`config.mk`:
```
export PLATFORM = ihp-sg13g2
export DESIGN_NAME = led_vu_meter
export DESIGN_NICKNAME = d
export VERILOG_FILES = /design/src/rtl/eq_led_pkg.sv /design/src/rtl/vu_chan.sv /design/src/rtl/led_vu_meter.sv
export SDC_FILE = /design/constraint.sdc
export NUM_CORES = 1
export LEC_CHECK = 0
export BUFFER_PORTS_ARGS = -buffer_cell sg13g2_buf_4
export CORE_UTILIZATION = 57
export DETAILED_ROUTE_END_ITERATION = 16
export GPL_TIMING_DRIVEN = 0
export PLACE_DENSITY = 0.79
export SETUP_SLACK_MARGIN = 0.2
export SLEW_MARGIN = 30
export SYNTH_ARGS = -nofsm -noshare
export SYNTH_HDL_FRONTEND = slang
export SYNTH_SLANG_ARGS = --single-unit
```
`constraint.sdc`:
```
create_clock -name clk -period 2.9 [get_ports clk]
set_input_delay 0.29 -clock clk [delete_from_list [all_inputs] [get_ports clk]]
set_output_delay 0.29 -clock clk [all_outputs]
set_load 0.01 [all_outputs]
```
`src/rtl/eq_led_pkg.sv`:
```
// Shared types, thresholds and sample arithmetic for the stereo LED VU meter.
// Used by vu_chan and led_vu_meter.
package eq_led_pkg;

   typedef logic [2:0]  level_t;   // bar or hold level, 0..4
   typedef logic [14:0] abs_t;     // sample magnitude
   typedef logic [3:0]  seg_t;     // one 4-segment bar

   localparam int NUM_SEG = 4;
   localparam abs_t THR [0:3] = '{15'd2048, 15'd4096, 15'd8192, 15'd16384};

   // |s| as 15 bits; the one magnitude that does not fit (-32768) saturates.
   function automatic abs_t abs_sat(input logic signed [15:0] s);
      logic [15:0] mag;
      mag = s[15] ? 16'(-s) : 16'(s);
      return mag[15] ? 15'h7FFF : mag[14:0];
   endfunction

   // A geometric decay step that still reaches zero once the shifted step vanishes.
   function automatic abs_t dec_peak(input abs_t p, input int unsigned shift);
      abs_t step;
      step = p >> shift;
      if (step != '0) begin
         return p - step;
      end else if (p != '0) begin
         return p - 15'd1;
      end
      return p;
   endfunction

   function automatic seg_t therm(input abs_t p);
      seg_t t;
      t = '0;
      for (int i = 0; i < NUM_SEG; i++) begin
         t[i] = (p >= THR[i]);
      end
      return t;
   endfunction

   function automatic level_t seg_level(input seg_t s);
      level_t lvl;
      lvl = '0;
      for (int i = 0; i < NUM_SEG; i++) begin
         lvl = lvl + level_t'(s[i]);
      end
      return lvl;
   endfunction

   function automatic seg_t hold_dot(input level_t h);
      seg_t d;
      case (h)
         3'd1:    d = 4'b0001;
         3'd2:    d = 4'b0010;
         3'd3:    d = 4'b0100;
         3'd4:    d = 4'b1000;
         default: d = 4'b0000;
      endcase
      return d;
   endfunction

endpackage

```
`src/rtl/vu_chan.sv`:
```
// One meter channel: magnitude capture, decaying peak, thermometer bar and,
// with LED_PEAK_HOLD_EN, a peak-hold dot.
module vu_chan
   import eq_led_pkg::*;
#(
   parameter int unsigned DECAY_SHIFT = 3
`ifdef LED_PEAK_HOLD_EN
   , parameter int unsigned HOLD_SMPLS = 12288
`endif
) (
   input  logic               clk,
   input  logic               rst,
   input  logic               cap,
   input  logic signed [15:0] smp,
   input  logic               upd,
   input  logic               dec_evt,
`ifdef LED_PEAK_HOLD_EN
   input  logic               adv,
`endif
   input  logic               blank,
   output seg_t               seg
);

   abs_t abs_d, abs_q;
   abs_t peak_d, peak_q;
   abs_t peak_base;
   seg_t seg_d, seg_q;

   always_comb begin
      abs_d = abs_q;
      if (cap) begin
         abs_d = abs_sat(smp);
      end
   end

   // The decay is applied before the max so a loud sample on a decay event wins.
   always_comb begin
      peak_base = dec_evt ? dec_peak(peak_q, DECAY_SHIFT) : peak_q;
      peak_d    = peak_q;
      if (blank) begin
         peak_d = '0;
      end else if (upd) begin
         peak_d = (abs_q > peak_base) ? abs_q : peak_base;
      end
   end

`ifdef LED_PEAK_HOLD_EN
   localparam int unsigned HCW = $clog2(HOLD_SMPLS + 1);
   localparam logic [HCW-1:0] HOLD_RELOAD = HCW'(HOLD_SMPLS);

   level_t         hold_d, hold_q;
   level_t         bar_lvl;
   logic [HCW-1:0] hcnt_d, hcnt_q;

   always_comb begin
      hold_d  = hold_q;
      hcnt_d  = hcnt_q;
      bar_lvl = seg_level(therm(peak_q));
      if (blank) begin
         hold_d = '0;
         hcnt_d = '0;
      end else if (adv) begin
         if (bar_lvl > hold_q) begin
            hold_d = bar_lvl;
            hcnt_d = HOLD_RELOAD;
         end else if (hcnt_q == '0) begin
            if (hold_q != '0) begin
               hold_d = hold_q - 3'd1;
            end
            hcnt_d = HOLD_RELOAD;
         end else begin
            hcnt_d = hcnt_q - HCW'(1);
         end
      end
      seg_d = blank ? '0 : (therm(peak_q) | hold_dot(hold_d));
   end

   always_ff @(posedge clk) begin
      if (rst) begin
         hold_q <= '0;
         hcnt_q <= '0;
      end else begin
         hold_q <= hold_d;
         hcnt_q <= hcnt_d;
      end
   end
`else
   always_comb begin
      seg_d = blank ? '0 : therm(peak_q);
   end
`endif

   // NOTE: non-blocking assignments here so every stage samples its inputs
   // before any register in the pipeline updates.
   always_ff @(posedge clk) begin
      if (rst) begin
         abs_q  <= '0;
         peak_q <= '0;
         seg_q  <= '0;
      end else begin
         abs_q  <= abs_d;
         peak_q <= peak_d;
         seg_q  <= seg_d;
      end
   end

   assign seg = seg_q;

endmodule

```
`src/rtl/led_vu_meter.sv`:
```
// Stereo VU meter driving LED[7:4] (left) and LED[3:0] (right) as bars.
// Define LED_PEAK_HOLD_EN to add a per-channel peak-hold dot.
module led_vu_meter
   import eq_led_pkg::*;
#(
   parameter int unsigned DECAY_SMPLS = 256,
   parameter int unsigned DECAY_SHIFT = 3,
   parameter int unsigned IDLE_CLKS   = 1048576
`ifdef LED_PEAK_HOLD_EN
   , parameter int unsigned HOLD_SMPLS = 12288
`endif
) (
   input  logic               clk,
   input  logic               rst,
   input  logic               valid,
   input  logic signed [15:0] lft_out,
   input  logic signed [15:0] rht_out,
   output logic [7:0]         LED
);

   localparam int unsigned DCW = (DECAY_SMPLS > 1) ? $clog2(DECAY_SMPLS) : 1;
   localparam int unsigned ICW = (IDLE_CLKS > 1) ? $clog2(IDLE_CLKS) : 1;
   localparam logic [DCW-1:0] DEC_LAST  = DCW'(DECAY_SMPLS - 1);
   localparam logic [ICW-1:0] IDLE_LAST = ICW'(IDLE_CLKS - 1);

   logic           valid_d, valid_q;
   logic           strobe;
   logic           dec_evt;
   logic           blank;
   logic [DCW-1:0] dcnt_d, dcnt_q;
   logic [ICW-1:0] idle_d, idle_q;
   logic           s1_vld_d, s1_vld_q;
   logic           s1_dec_d, s1_dec_q;
`ifdef LED_PEAK_HOLD_EN
   logic           s2_vld_d, s2_vld_q;
`endif
   seg_t           seg_l, seg_r;

   always_comb begin
      valid_d  = valid;
      strobe   = valid & ~valid_q;
      dec_evt  = strobe & (dcnt_q == DEC_LAST);
      s1_vld_d = strobe;
      s1_dec_d = dec_evt;
`ifdef LED_PEAK_HOLD_EN
      s2_vld_d = s1_vld_q;
`endif
   end

   always_comb begin
      dcnt_d = dcnt_q;
      if (strobe) begin
         dcnt_d = dec_evt ? '0 : dcnt_q + DCW'(1);
      end
   end

   // A strobe arriving on the saturating cycle keeps the meter alive.
   always_comb begin
      blank  = ~strobe & (idle_q == IDLE_LAST);
      idle_d = idle_q;
      if (strobe) begin
         idle_d = '0;
      end else if (idle_q != IDLE_LAST) begin
         idle_d = idle_q + ICW'(1);
      end
   end

   always_ff @(posedge clk) begin
      if (rst) begin
         valid_q  <= 1'b0;
         dcnt_q   <= '0;
         idle_q   <= '0;
         s1_vld_q <= 1'b0;
         s1_dec_q <= 1'b0;
      end else begin
         valid_q  <= valid_d;
         dcnt_q   <= dcnt_d;
         idle_q   <= idle_d;
         s1_vld_q <= s1_vld_d;
         s1_dec_q <= s1_dec_d;
      end
   end

`ifdef LED_PEAK_HOLD_EN
   always_ff @(posedge clk) begin
      if (rst) begin
         s2_vld_q <= 1'b0;
      end else begin
         s2_vld_q <= s2_vld_d;
      end
   end
`endif

   vu_chan #(
      .DECAY_SHIFT (DECAY_SHIFT)
`ifdef LED_PEAK_HOLD_EN
      , .HOLD_SMPLS (HOLD_SMPLS)
`endif
   ) u_left (
      .clk     (clk),
      .rst     (rst),
      .cap     (strobe),
      .smp     (lft_out),
      .upd     (s1_vld_q),
      .dec_evt (s1_dec_q),
`ifdef LED_PEAK_HOLD_EN
      .adv     (s2_vld_q),
`endif
      .blank   (blank),
      .seg     (seg_l)
   );

   vu_chan #(
      .DECAY_SHIFT (DECAY_SHIFT)
`ifdef LED_PEAK_HOLD_EN
      , .HOLD_SMPLS (HOLD_SMPLS)
`endif
   ) u_right (
      .clk     (clk),
      .rst     (rst),
      .cap     (strobe),
      .smp     (rht_out),
      .upd     (s1_vld_q),
      .dec_evt (s1_dec_q),
`ifdef LED_PEAK_HOLD_EN
      .adv     (s2_vld_q),
`endif
      .blank   (blank),
      .seg     (seg_r)
   );

   assign LED = {seg_l, seg_r};

endmodule

```
==> metrics.md, run 1 <==
| Metric | Value |
|---|---|
| CP dominant cell by count | buf_1 |
| Htree depth | 4 |
| Number of synthesis warnings | 1 |
| Crit path max-delay family | buffers and inverters |
| Overall routing resource usage | 13.0% |
| Worst EP arrival | 3.80 ns |
| Worst-Skew Late Latency | 0.31 ns |
| Max Slew Vio Count | 0 |
| Worst setup path end | u_left.peak_q[10] |
| Final ANT Viol Nets | 0 |
| Metal4 WL post-DR | 4590 um |
| Num CTS Buffers | 17 |
| Worst path depth | 35 |
| WP buf/inv | 24 |
| Vias in the first global route | 9463 |
| Mapped Avg Cell Area | 12.9 um2 |
| Clock Path Buffers | 2 |
| CP Launch Type | flip-flop |
| 1st-iter DRT viols | 826 |
| Row count | 43 |
| Final Hold Vio Count | 0 |
| Worst reg-to-reg setup slack | -0.73 ns |
| Gp weighted congestion | 0.523 |
| Worst path slowest cell | nor4_2 |
| Hold buffers post-CTS | 0 |
| Ant. Diodes | 0 |
| Fin crit share | 125% |
| I/O Pins | 43 |
| Max cap viols | 0 |
| Tap Cells | 0 |
| Max-Slew Margin vs Limit | 82.8% |
| Predominant post-synthesis flop cell | dfrbpq_1 |
| CTS Sinks | 99 |
| Number of cells on the worst reg-to-reg path | 35 |
| Unique masters post-synth | 34 |
| Mapped Cells | 1188 |
| Critical path class | reg2reg |
| Largest stage delay, worst path | 0.22 ns |
| Cells after DPL | 1391 |
| Largest net degree at the start of global routing | 17 |
| Violated checks | fanout limit, setup timing |
| WL final | 39500 um |
| Port Buffers | 40 |
| Status | finished, violations left |
| First-pass GRT wire length | 60300 um |
| Share of cells above drive strength 1 | 12.0% |
| Crit path capture type | flip-flop |
| Max VDD drop | 0.00717 V |
| CTS tree | done |
| Net count, final | 1552 |
| Reg2Reg Launch Point | u_left.peak_q[9] |
| Setup Skew | 0.00957 ns |
| Routed length per instance | 25.8 um |
| Vias per cell | 6.55 |
| Static leakage | 570 nW |
| Cell area after layout | 19700 um2 |
| Hold path startpoint | valid |
| Initial Util | 57.7% |
| DR WL Metal3 | 17400 um |
| Final Critical Period | 3.63 ns |
| Worst endpoint required time | 3.07 ns |
| Worst-path clk slew | 0.03 ns |
| Seq/Total Area, Yosys | 31.6% |
| Max-fanout violation count | 1 |
| Maximum fanout along the worst path | 3 |
| RSZ-0062 raised after global routing | true |
| Class of the worst hold path | in2reg |
| Most frequent cell after synthesis | nand2_1 |
| R2r endpoint | u_left.peak_q[10] |
| Setup slack after layout | -0.725 ns |
| Yosys top cell by area | dfrbpq_1 |
| Area of the core | 26600 um2 |
| DRT Pass-1 Iters | 5 |
| Post-synth top area share | 31.6% |
| Post-synth design cell area | 15300 um2 |
| Fmax | 276 MHz |
| Grt ovf | 0 |
| Post-detail-place hpwl | 27900 um |
| Die Area | 39600 um2 |
| Detailed-route via count | 10000 |
| Slew @ Worst Pin | 0.430 ns |
| WL Metal2 | 17400 um |
| Placement-stage cell area | 17100 um2 |
| Crit path launch | u_left.peak_q[9] |
| PD cells | 255 nW/um2 |
| Final Instance Count excl. Fillers | 1528 |
| Die Height | 199 um |
| Top post-synthesis cells by count | nand2_1, o21ai_1, a21oi_1, nor2_1, dfrbpq_1 |
| DIE WIDTH | 199 um |
| Area delta synth->final | 28.1% |
| DRC errors left | 0 |
| Root Buffer | buf_8 |
| Setup Viol. Count Final | 27 |
| Initial antenna violation count | 0 |
| Seq cells post-synth | 99 |
| Largest cells by area after synthesis | dfrbpq_1, o21ai_1, a21oi_1 |
[flip-flops by register name, summed over array words and instances, names as in the netlist]
signal	flops
u_left.abs_q	15
s1_vld_q	1
u_left.peak_q	15
u_right.peak_q	15
u_right.seg	4
s1_dec_q	1
dcnt_q	8
valid_q	1
u_right.abs_q	15
u_left.seg	4
idle_q	20
[worst min-delay path by stage]
| stage | depth (start not counted) | to |
|---|---|---|
| CTS | 2 | valid_q |
| global route | 2 | valid_q |
| global placement | 2 | idle_q[16] |
| floorplan | 2 | idle_q[16] |
| detailed placement | 2 | idle_q[16] |
| finish | 2 | valid_q |
[final cells by class]
type / instances / area (um2)
sequential: 99 / 4850
clock buffer: 17 / 749
fill: 1209 / 6950
tie: 99 / 719
timing repair buffer: 212 / 2330
multi-input combinational: 930 / 9550
buffer: 107 / 1110
inverter: 51 / 278
clock inverter: 13 / 70.8
[stage by stage]
step | setup slack (ns) | util [%] | hold slack [ns] | TNS, ns | power, mW
after floorplan | 0.0341 | - | 0.262 | 0 | 2.84
after global placement | -0.533 | 62.6 | 0.277 | -10.29 | 3.09
after detailed placement | -0.848 | 64.4 | 0.278 | -17.62 | 3.13
after CTS | -0.331 | 72.3 | 0.136 | -6.05 | 4.80
after global routing | -0.881 | 73.9 | 0.122 | -16.44 | 5.20
final | -0.725 | 73.9 | 0.149 | -12.48 | 5.01
[what timing repair did]
action,CTS,global route
pin swaps,62,41
setup endpoints to repair,28,30
gates cloned,0,0
resized for setup,87,38
endpoints found under the hold margin,0,0
setup buffers,80,27
[where the power goes]
group | internal [mW] | switching (mW) | total, mW
Sequential | 1.94 | 0.0310 | 1.97
Clock | 0.840 | 0.451 | 1.29
Combinational | 0.856 | 0.893 | 1.75
[layout by cell type (no fill, tap or decap), types with 14 or more instances in the layout]
cell type | Yosys | final
buf_1 | 76 | 201
xor2_1 | 32 | 32
buf_16 | 0 | 24
nor3_1 | 44 | 31
xnor2_1 | 33 | 33
a22oi_1 | 18 | 18
nand2_1 | 125 | 122
nor4_2 | 3 | 15
buf_2 | 13 | 33
or2_1 | 21 | 21
buf_4 | 15 | 55
nand4_1 | 23 | 23
and2_1 | 16 | 16
a21o_1 | 15 | 15
nand2b_1 | 30 | 30
nor4_1 | 27 | 15
nor3_2 | 1 | 14
tiehi | 1 | 99
a221oi_1 | 36 | 36
inv_1 | 51 | 64
nor2_1 | 102 | 99
nor2b_1 | 42 | 42
o21ai_1 | 112 | 112
buf_8 | 3 | 23
nand3_1 | 69 | 69
or4_1 | 20 | 20
dfrbpq_1 | 99 | 98
mux2_1 | 21 | 20
a21oi_1 | 103 | 93
[logic make-up after synthesis]
kind of cell,Yosys count,share of synthesized area [%]
simple gates,559,32.9
other cells,1,0.0473
buf+inv,158,8.06
xor+xnor,65,6.15
mux,21,2.48
compound gates,285,18.7
flops,99,31.6
[routing by layer]
layer / global-route usage [%] / vias up / share of wire, %
Metal5: 0 / - / 0.25
Metal4: 1.75 / 17 / 12
Metal3: 21.2 / 706 / 44
Metal2: 30.1 / 4474 / 44
Metal1: - / 4816 / -
No activity file was read; power rests on OpenSTA's default activity.
==> inputs of run 2 (changes only) <==
SETUP_SLACK_MARGIN = 0.1   (was 0.2)
==> metrics.md, run 2 (synthesis gave the netlist of run 1 again) <==
| Metric | Value |
|---|---|
| Status | finished, violations left (unchanged) |
| Violated checks | fanout limit, setup timing (unchanged) |
| Crit path capture type | flip-flop (unchanged) |
| Htree depth | 4 (unchanged) |
| 1st-iter DRT viols | 852 (was 826) |
| Util after Layout | 72.6% (was 73.9%) |
| Area delta synth->final | 25.9% (was 28.1%) |
| Total power | 4.90 mW (was 5.01 mW) |
| RSZ-0062 raised after global routing | true (unchanged) |
| Detailed-route via count | 9873 (was 10000) |
| Num CTS Buffers | 17 (unchanged) |
| Worst EP arrival | 3.86 ns (was 3.80 ns) |
| Max-Slew Margin vs Limit | 84.9% (was 82.8%) |
| Share of cells above drive strength 1 | 11.5% (was 12.0%) |
| Vias in the first global route | 9250 (was 9463) |
| Max reg flops | 20 (unchanged) |
| I/O Pins | 43 (unchanged) |
| Root Buffer | buf_8 (unchanged) |
| Post-detail-place hpwl | 27500 um (was 27900 um) |
| Gp weighted congestion | 0.524 (was 0.523) |
| Final Critical Period | 3.68 ns (was 3.63 ns) |
| Largest stage delay, worst path | 0.22 ns (about the same) |
| Port Buffers | 40 (unchanged) |
| Largest net degree at the start of global routing | 17 (unchanged) |
| Most frequent cells in the layout | buf_1, nand2_1, o21ai_1, nor2_1, tiehi (unchanged) |
| Initial Util | 57.7% (unchanged) |
| Max-fanout violation count | 1 (unchanged) |
| Max VDD drop | 0.00759 V (was 0.00717 V) |
| Initial antenna violation count | 0 (unchanged) |
| Ant. Diodes | 0 (unchanged) |
| Setup Skew | 0.00467 ns (was 0.00957 ns) |
| Die Height | 199 um (unchanged) |
| DRC errors left | 0 (unchanged) |
| CTS tree | done (unchanged) |
| Routed length per instance | 25.4 um (was 25.8 um) |
| Most flop-heavy register | idle_q (unchanged) |
| Setup slack after layout | -0.781 ns (was -0.725 ns) |
| CP Launch Type | flip-flop (unchanged) |
| Hold WS | 0.145 ns (was 0.149 ns) |
| Slew @ Worst Pin | 0.380 ns (was 0.430 ns) |
| Static leakage | 579 nW (was 570 nW) |
| Worst path slowest cell | or4_1 (was nor4_2) |
| Fmax | 272 MHz (was 276 MHz) |
| CTS Sinks | 99 (unchanged) |
| Worst endpoint required time | 3.08 ns (was 3.07 ns) |
| Cell area after layout | 19300 um2 (was 19700 um2) |
| Die Area | 39600 um2 (unchanged) |
| Maximum fanout along the worst path | 4 (was 3) |
| Register area | 4850 um2 (unchanged) |
| DIE WIDTH | 199 um (unchanged) |
| Commonest non-fill, non-tap cell in the layout | buf_1 (unchanged) |
| TNS Setup | -12.70 ns (was -12.48 ns) |
| Tap Cells | 0 (unchanged) |
| Multi-input combinational cell area | 9510 um2 (was 9550 um2) |
| Fin crit share | 127% (was 125%) |
| CP dominant cell by count | buf_1 (unchanged) |
| Max cap viols | 0 (unchanged) |
| Grt ovf | 0 (unchanged) |
| Critical path class | reg2reg (unchanged) |
| Vias per cell | 6.55 (about the same) |
| Setup Viol. Count Final | 27 (unchanged) |
| Final Hold Vio Count | 0 (unchanged) |
| Clock Path Buffers | 2 (unchanged) |
| Final ANT Viol Nets | 0 (unchanged) |
| WL final | 38200 um (was 39500 um) |
| PD cells | 254 nW/um2 (was 255 nW/um2) |
| Placement-stage cell area | 17100 um2 (about the same) |
| Fill count | 1252 (was 1209) |
| Row count | 43 (unchanged) |
| Net count, final | 1531 (was 1552) |
| First-pass GRT wire length | 57900 um (was 60300 um) |
| Max Slew Vio Count | 0 (unchanged) |
| Worst-Skew Late Latency | 0.30 ns (was 0.31 ns) |
| Class of the worst hold path | in2reg (unchanged) |
| DRT Pass-1 Iters | 5 (unchanged) |
| Area of the core | 26600 um2 (unchanged) |
| Hold buffers post-CTS | 0 (unchanged) |
| Worst-path clk slew | 0.03 ns (about the same) |
| Overall routing resource usage | 12.5% (was 13.0%) |
run 2: per-layer routing:
metal	up-vias	wire, um	track usage (%)
Metal5	-	162	0.0357
Metal4	18	4180	1.12
Metal3	641	16800	20.3
Metal2	4439	17100	29.7
Metal1	4775	-	-
run 2: worst max-delay path, delay by kind of cell, from the launching register on:
family                    cells  cell delay, ns
AOI/OAI and AO/OA             2            0.29
xor gates and xnor gates      2            0.31
buffers and inverters        25            1.83
DFF                           1            0.19
and+or+nand+nor               7            0.90
run 2: what timing repair did:
item,in CTS,in global routing
pin swaps,56,37
setup buffers,64,22
resized for setup,76,33
endpoints found under the setup margin,28,28
run 2: layout make-up:
cell class | instances | share of cell area, %
Multi-Input combinational cell | 930 | 49.3
Sequential cell | 99 | 25.1
Timing Repair Buffer | 191 | 10.7
Buffer | 107 | 5.51
Clock buffer | 17 | 3.88
Tie cell | 99 | 3.72
Inverter | 51 | 1.44
Clock inverter | 13 | 0.366
run 2: stage by stage:
step | cells | setup slack (ns)
finish | 1507 | -0.781
floorplan | 1286 | 0.0341
global route | 1507 | -0.970
global placement | 1326 | -0.530
CTS | 1485 | -0.374
detailed placement | 1391 | -0.858
run 2: path summary, 6_finish.rpt:
path | startpoint | slack (ns) | endpoint | depth (start not counted)
setup / recovery | u_left.peak_q[9] | -0.78 | u_left.peak_q[10] | 36
hold / removal | valid | 0.14 | valid_q | 2
setup reg to reg | u_left.peak_q[9] | -0.78 | u_left.peak_q[10] | 36
hold reg to reg | idle_q[16] | 0.29 | idle_q[16] | 2
run 2: power by group:
group	switching (mW)	internal (mW)	total [mW]
Combinational	0.869	0.783	1.65
Clock	0.438	0.840	1.28
Sequential	0.0294	1.94	1.97
==> inputs of run 3 (changes only) <==
CORE_UTILIZATION = 50   (was 57)
PLACE_DENSITY = 0.7   (was 0.79)
==> metrics.md, run 3 (synthesis gave the netlist of run 1 again) <==
| Metric | Value |
|---|---|
| Final ANT Viol Nets | 0 (unchanged) |
| Internal power | 3.63 mW (was 3.56 mW) |
| Post-detail-place hpwl | 28500 um (was 27500 um) |
| Setup Viol. Count Final | 27 (unchanged) |
| Vias per cell | 6.41 (was 6.55) |
| Slew @ Worst Pin | 0.385 ns (was 0.380 ns) |
| Worst EP arrival | 3.83 ns (was 3.86 ns) |
| Psw | 1.35 mW (was 1.34 mW) |
| Detailed-route via count | 9596 (was 9873) |
| Share of cells above drive strength 1 | 12.1% (was 11.5%) |
| Hold path startpoint | valid (unchanged) |
| Hold Path Depth | 2 (unchanged) |
| Multi-input combinational cell area | 9520 um2 (was 9510 um2) |
| Vias in the first global route | 9344 (was 9250) |
| Fin crit share | 126% (was 127%) |
| Worst endpoint required time | 3.08 ns (about the same) |
| Cells after DPL | 1391 (unchanged) |
| Grt ovf | 0 (unchanged) |
| Max Slew Vio Count | 0 (unchanged) |
| Row count | 45 (was 43) |
| I/O Pins | 43 (unchanged) |
| Commonest non-fill, non-tap cell in the layout | buf_1 (unchanged) |
| R2r endpoint | u_left.peak_q[10] (unchanged) |
| Maximum fanout along the worst path | 4 (unchanged) |
| Final Instance Count excl. Fillers | 1498 (was 1507) |
| Max-fanout violation count | 1 (unchanged) |
| Num CTS Buffers | 17 (unchanged) |
| Gp weighted congestion | 0.506 (was 0.524) |
| Area delta synth->final | 26.8% (was 25.9%) |
| Area of the core | 29700 um2 (was 26600 um2) |
| First-pass GRT wire length | 59200 um (was 57900 um) |
| DIE WIDTH | 210 um (was 199 um) |
| 1st-iter DRT viols | 777 (was 852) |
| Hold endpoint | valid_q (unchanged) |
| Root Buffer | buf_8 (unchanged) |
| Util after Layout | 65.4% (was 72.6%) |
| Max VDD drop | 0.00777 V (was 0.00759 V) |
| Net count, final | 1522 (was 1531) |
| Max reg flops | 20 (unchanged) |
| Overall routing resource usage | 11.4% (was 12.5%) |
| Final Critical Period | 3.65 ns (was 3.68 ns) |
| Most flop-heavy register | idle_q (unchanged) |
| PD cells | 256 nW/um2 (was 254 nW/um2) |
| TNS Setup | -11.70 ns (was -12.70 ns) |
| Max cap viols | 0 (unchanged) |
| Routed length per instance | 25.4 um (about the same) |
| Die Height | 210 um (was 199 um) |
| Status | finished, violations left (unchanged) |
| Reg2Reg Launch Point | u_left.peak_q[9] (unchanged) |
| Largest stage delay, worst path | 0.21 ns (was 0.22 ns) |
| CTS Sinks | 99 (unchanged) |
| Final Hold Vio Count | 0 (unchanged) |
| Worst reg-to-reg setup slack | -0.75 ns (was -0.78 ns) |
| Largest net degree at the start of global routing | 17 (unchanged) |
| Worst-path clk slew | 0.03 ns (about the same) |
| WL final | 38000 um (was 38200 um) |
| Combinational power share | 34.4% (was 33.7%) |
| Register area | 4860 um2 (was 4850 um2) |
| Hold buffers post-CTS | 0 (unchanged) |
| Pre-CTS setup slack | -0.889 ns (was -0.858 ns) |
| Worst path slowest cell | or4_1 (unchanged) |
| Total power | 4.98 mW (was 4.90 mW) |
| Switching part of the total | 27.1% (was 27.3%) |
| Class of the worst hold path | in2reg (unchanged) |
| Clock group share of total power | 26.0% (was 26.1%) |
| Crit path capture type | flip-flop (unchanged) |
| Tap Cells | 0 (unchanged) |
| Fill count | 1546 (was 1252) |
| Setup Skew | 0.00826 ns (was 0.00467 ns) |
| Setup slack after layout | -0.748 ns (was -0.781 ns) |
| CP dominant cell by count | buf_2 (was buf_1) |
| Flop pwr share | 39.6% (was 40.2%) |
| Ant. Diodes | 0 (unchanged) |
| Placement-stage cell area | 17100 um2 (unchanged) |
| Max-Slew Margin vs Limit | 84.7% (was 84.9%) |
| DRT Pass-1 Iters | 5 (unchanged) |
| DRC errors left | 0 (unchanged) |
| Static leakage | 760 nW (was 579 nW) |
| Htree depth | 4 (unchanged) |
| Worst-Skew Late Latency | 0.31 ns (was 0.30 ns) |
| Clock Path Buffers | 2 (unchanged) |
| Critical path class | reg2reg (unchanged) |
| Initial antenna violation count | 0 (unchanged) |
| Violated checks | fanout limit, setup timing (unchanged) |
| Die Area | 44200 um2 (was 39600 um2) |
| Initial Util | 51.6% (was 57.7%) |
| Fmax | 274 MHz (was 272 MHz) |
| Number of cells on the worst reg-to-reg path | 36 (unchanged) |
| Port Buffers | 40 (unchanged) |
| CP Launch Type | flip-flop (unchanged) |
| Cell area after layout | 19400 um2 (was 19300 um2) |
| CTS tree | done (unchanged) |
| Most frequent cells in the layout | buf_1, nand2_1, o21ai_1, nor2_1, tiehi (unchanged) |
| Hold WS | 0.150 ns (was 0.145 ns) |
| RSZ-0062 raised after global routing | true (unchanged) |
run 3: cell count changes in the layout (fill, tap and decap cells not counted), moves of 2 or more:
cell	before	now
buf_8	19	21
buf_16	21	26
buf_1	186	171
buf_2	30	35
dfrbpq_1	98	95
buf_4	59	53
dfrbpq_2	1	4
run 3: worst max-delay path by stage:
stage,startpoint,end,depth (start not counted)
finish,u_left.peak_q[9],u_left.peak_q[10],36
global route,u_left.peak_q[9],u_left.peak_q[10],36
CTS,u_left.peak_q[12],u_left.peak_q[10],36
detailed placement,u_left.peak_q[9],u_left.peak_q[1],23
global placement,u_left.peak_q[5],u_left.peak_q[1],21
floorplan,u_left.peak_q[3],u_left.peak_q[1],21
run 3: layout make-up:
cell class | count | share of cell area (%)
multi-input cells | 930 | 49.0
flip-flops and latches | 99 | 25.0
plain buffers | 107 | 5.76
inverters | 51 | 1.43
clock buffers | 17 | 3.85
tie cells | 99 | 3.70
clock inverters | 13 | 0.364
repair buffers | 182 | 11.0
run 3: timing repair:
action                                  in CTS  in global routing
endpoints found under the setup margin      28                 28
pin swaps                                   50                 38
gates resized for setup                     85                 41
setup buffers                               58                 19
gates cloned                                 0                  0
run 3: routing by layer:
layer	vias to the layer above	GRT usage (%)	share of wire [%]	wire length, um
Metal2	4349	26.9	46	17400
Metal1	4768	-	-	-
Metal5	-	0	0.14	55
Metal3	471	18.7	46	17400
Metal4	8	0.840	8.4	3210
run 3: critical path, delay by kind of cell, from the launching register on:
kind / cells / cell delay (ns)
simple gates: 6 / 0.92
xor+xnor: 2 / 0.32
buf+inv: 25 / 1.82
flops: 1 / 0.18
compound gates: 3 / 0.28
run 3: power groups by stage:
stage	clock (mW)	combinational (mW)	sequential (mW)
after detailed placement	0	1.15	1.99
final	1.29	1.72	1.97
after global routing	1.37	1.83	1.98
after floorplan	0	0.854	1.98
after global placement	0	1.11	1.99
after CTS	1.32	1.48	1.97
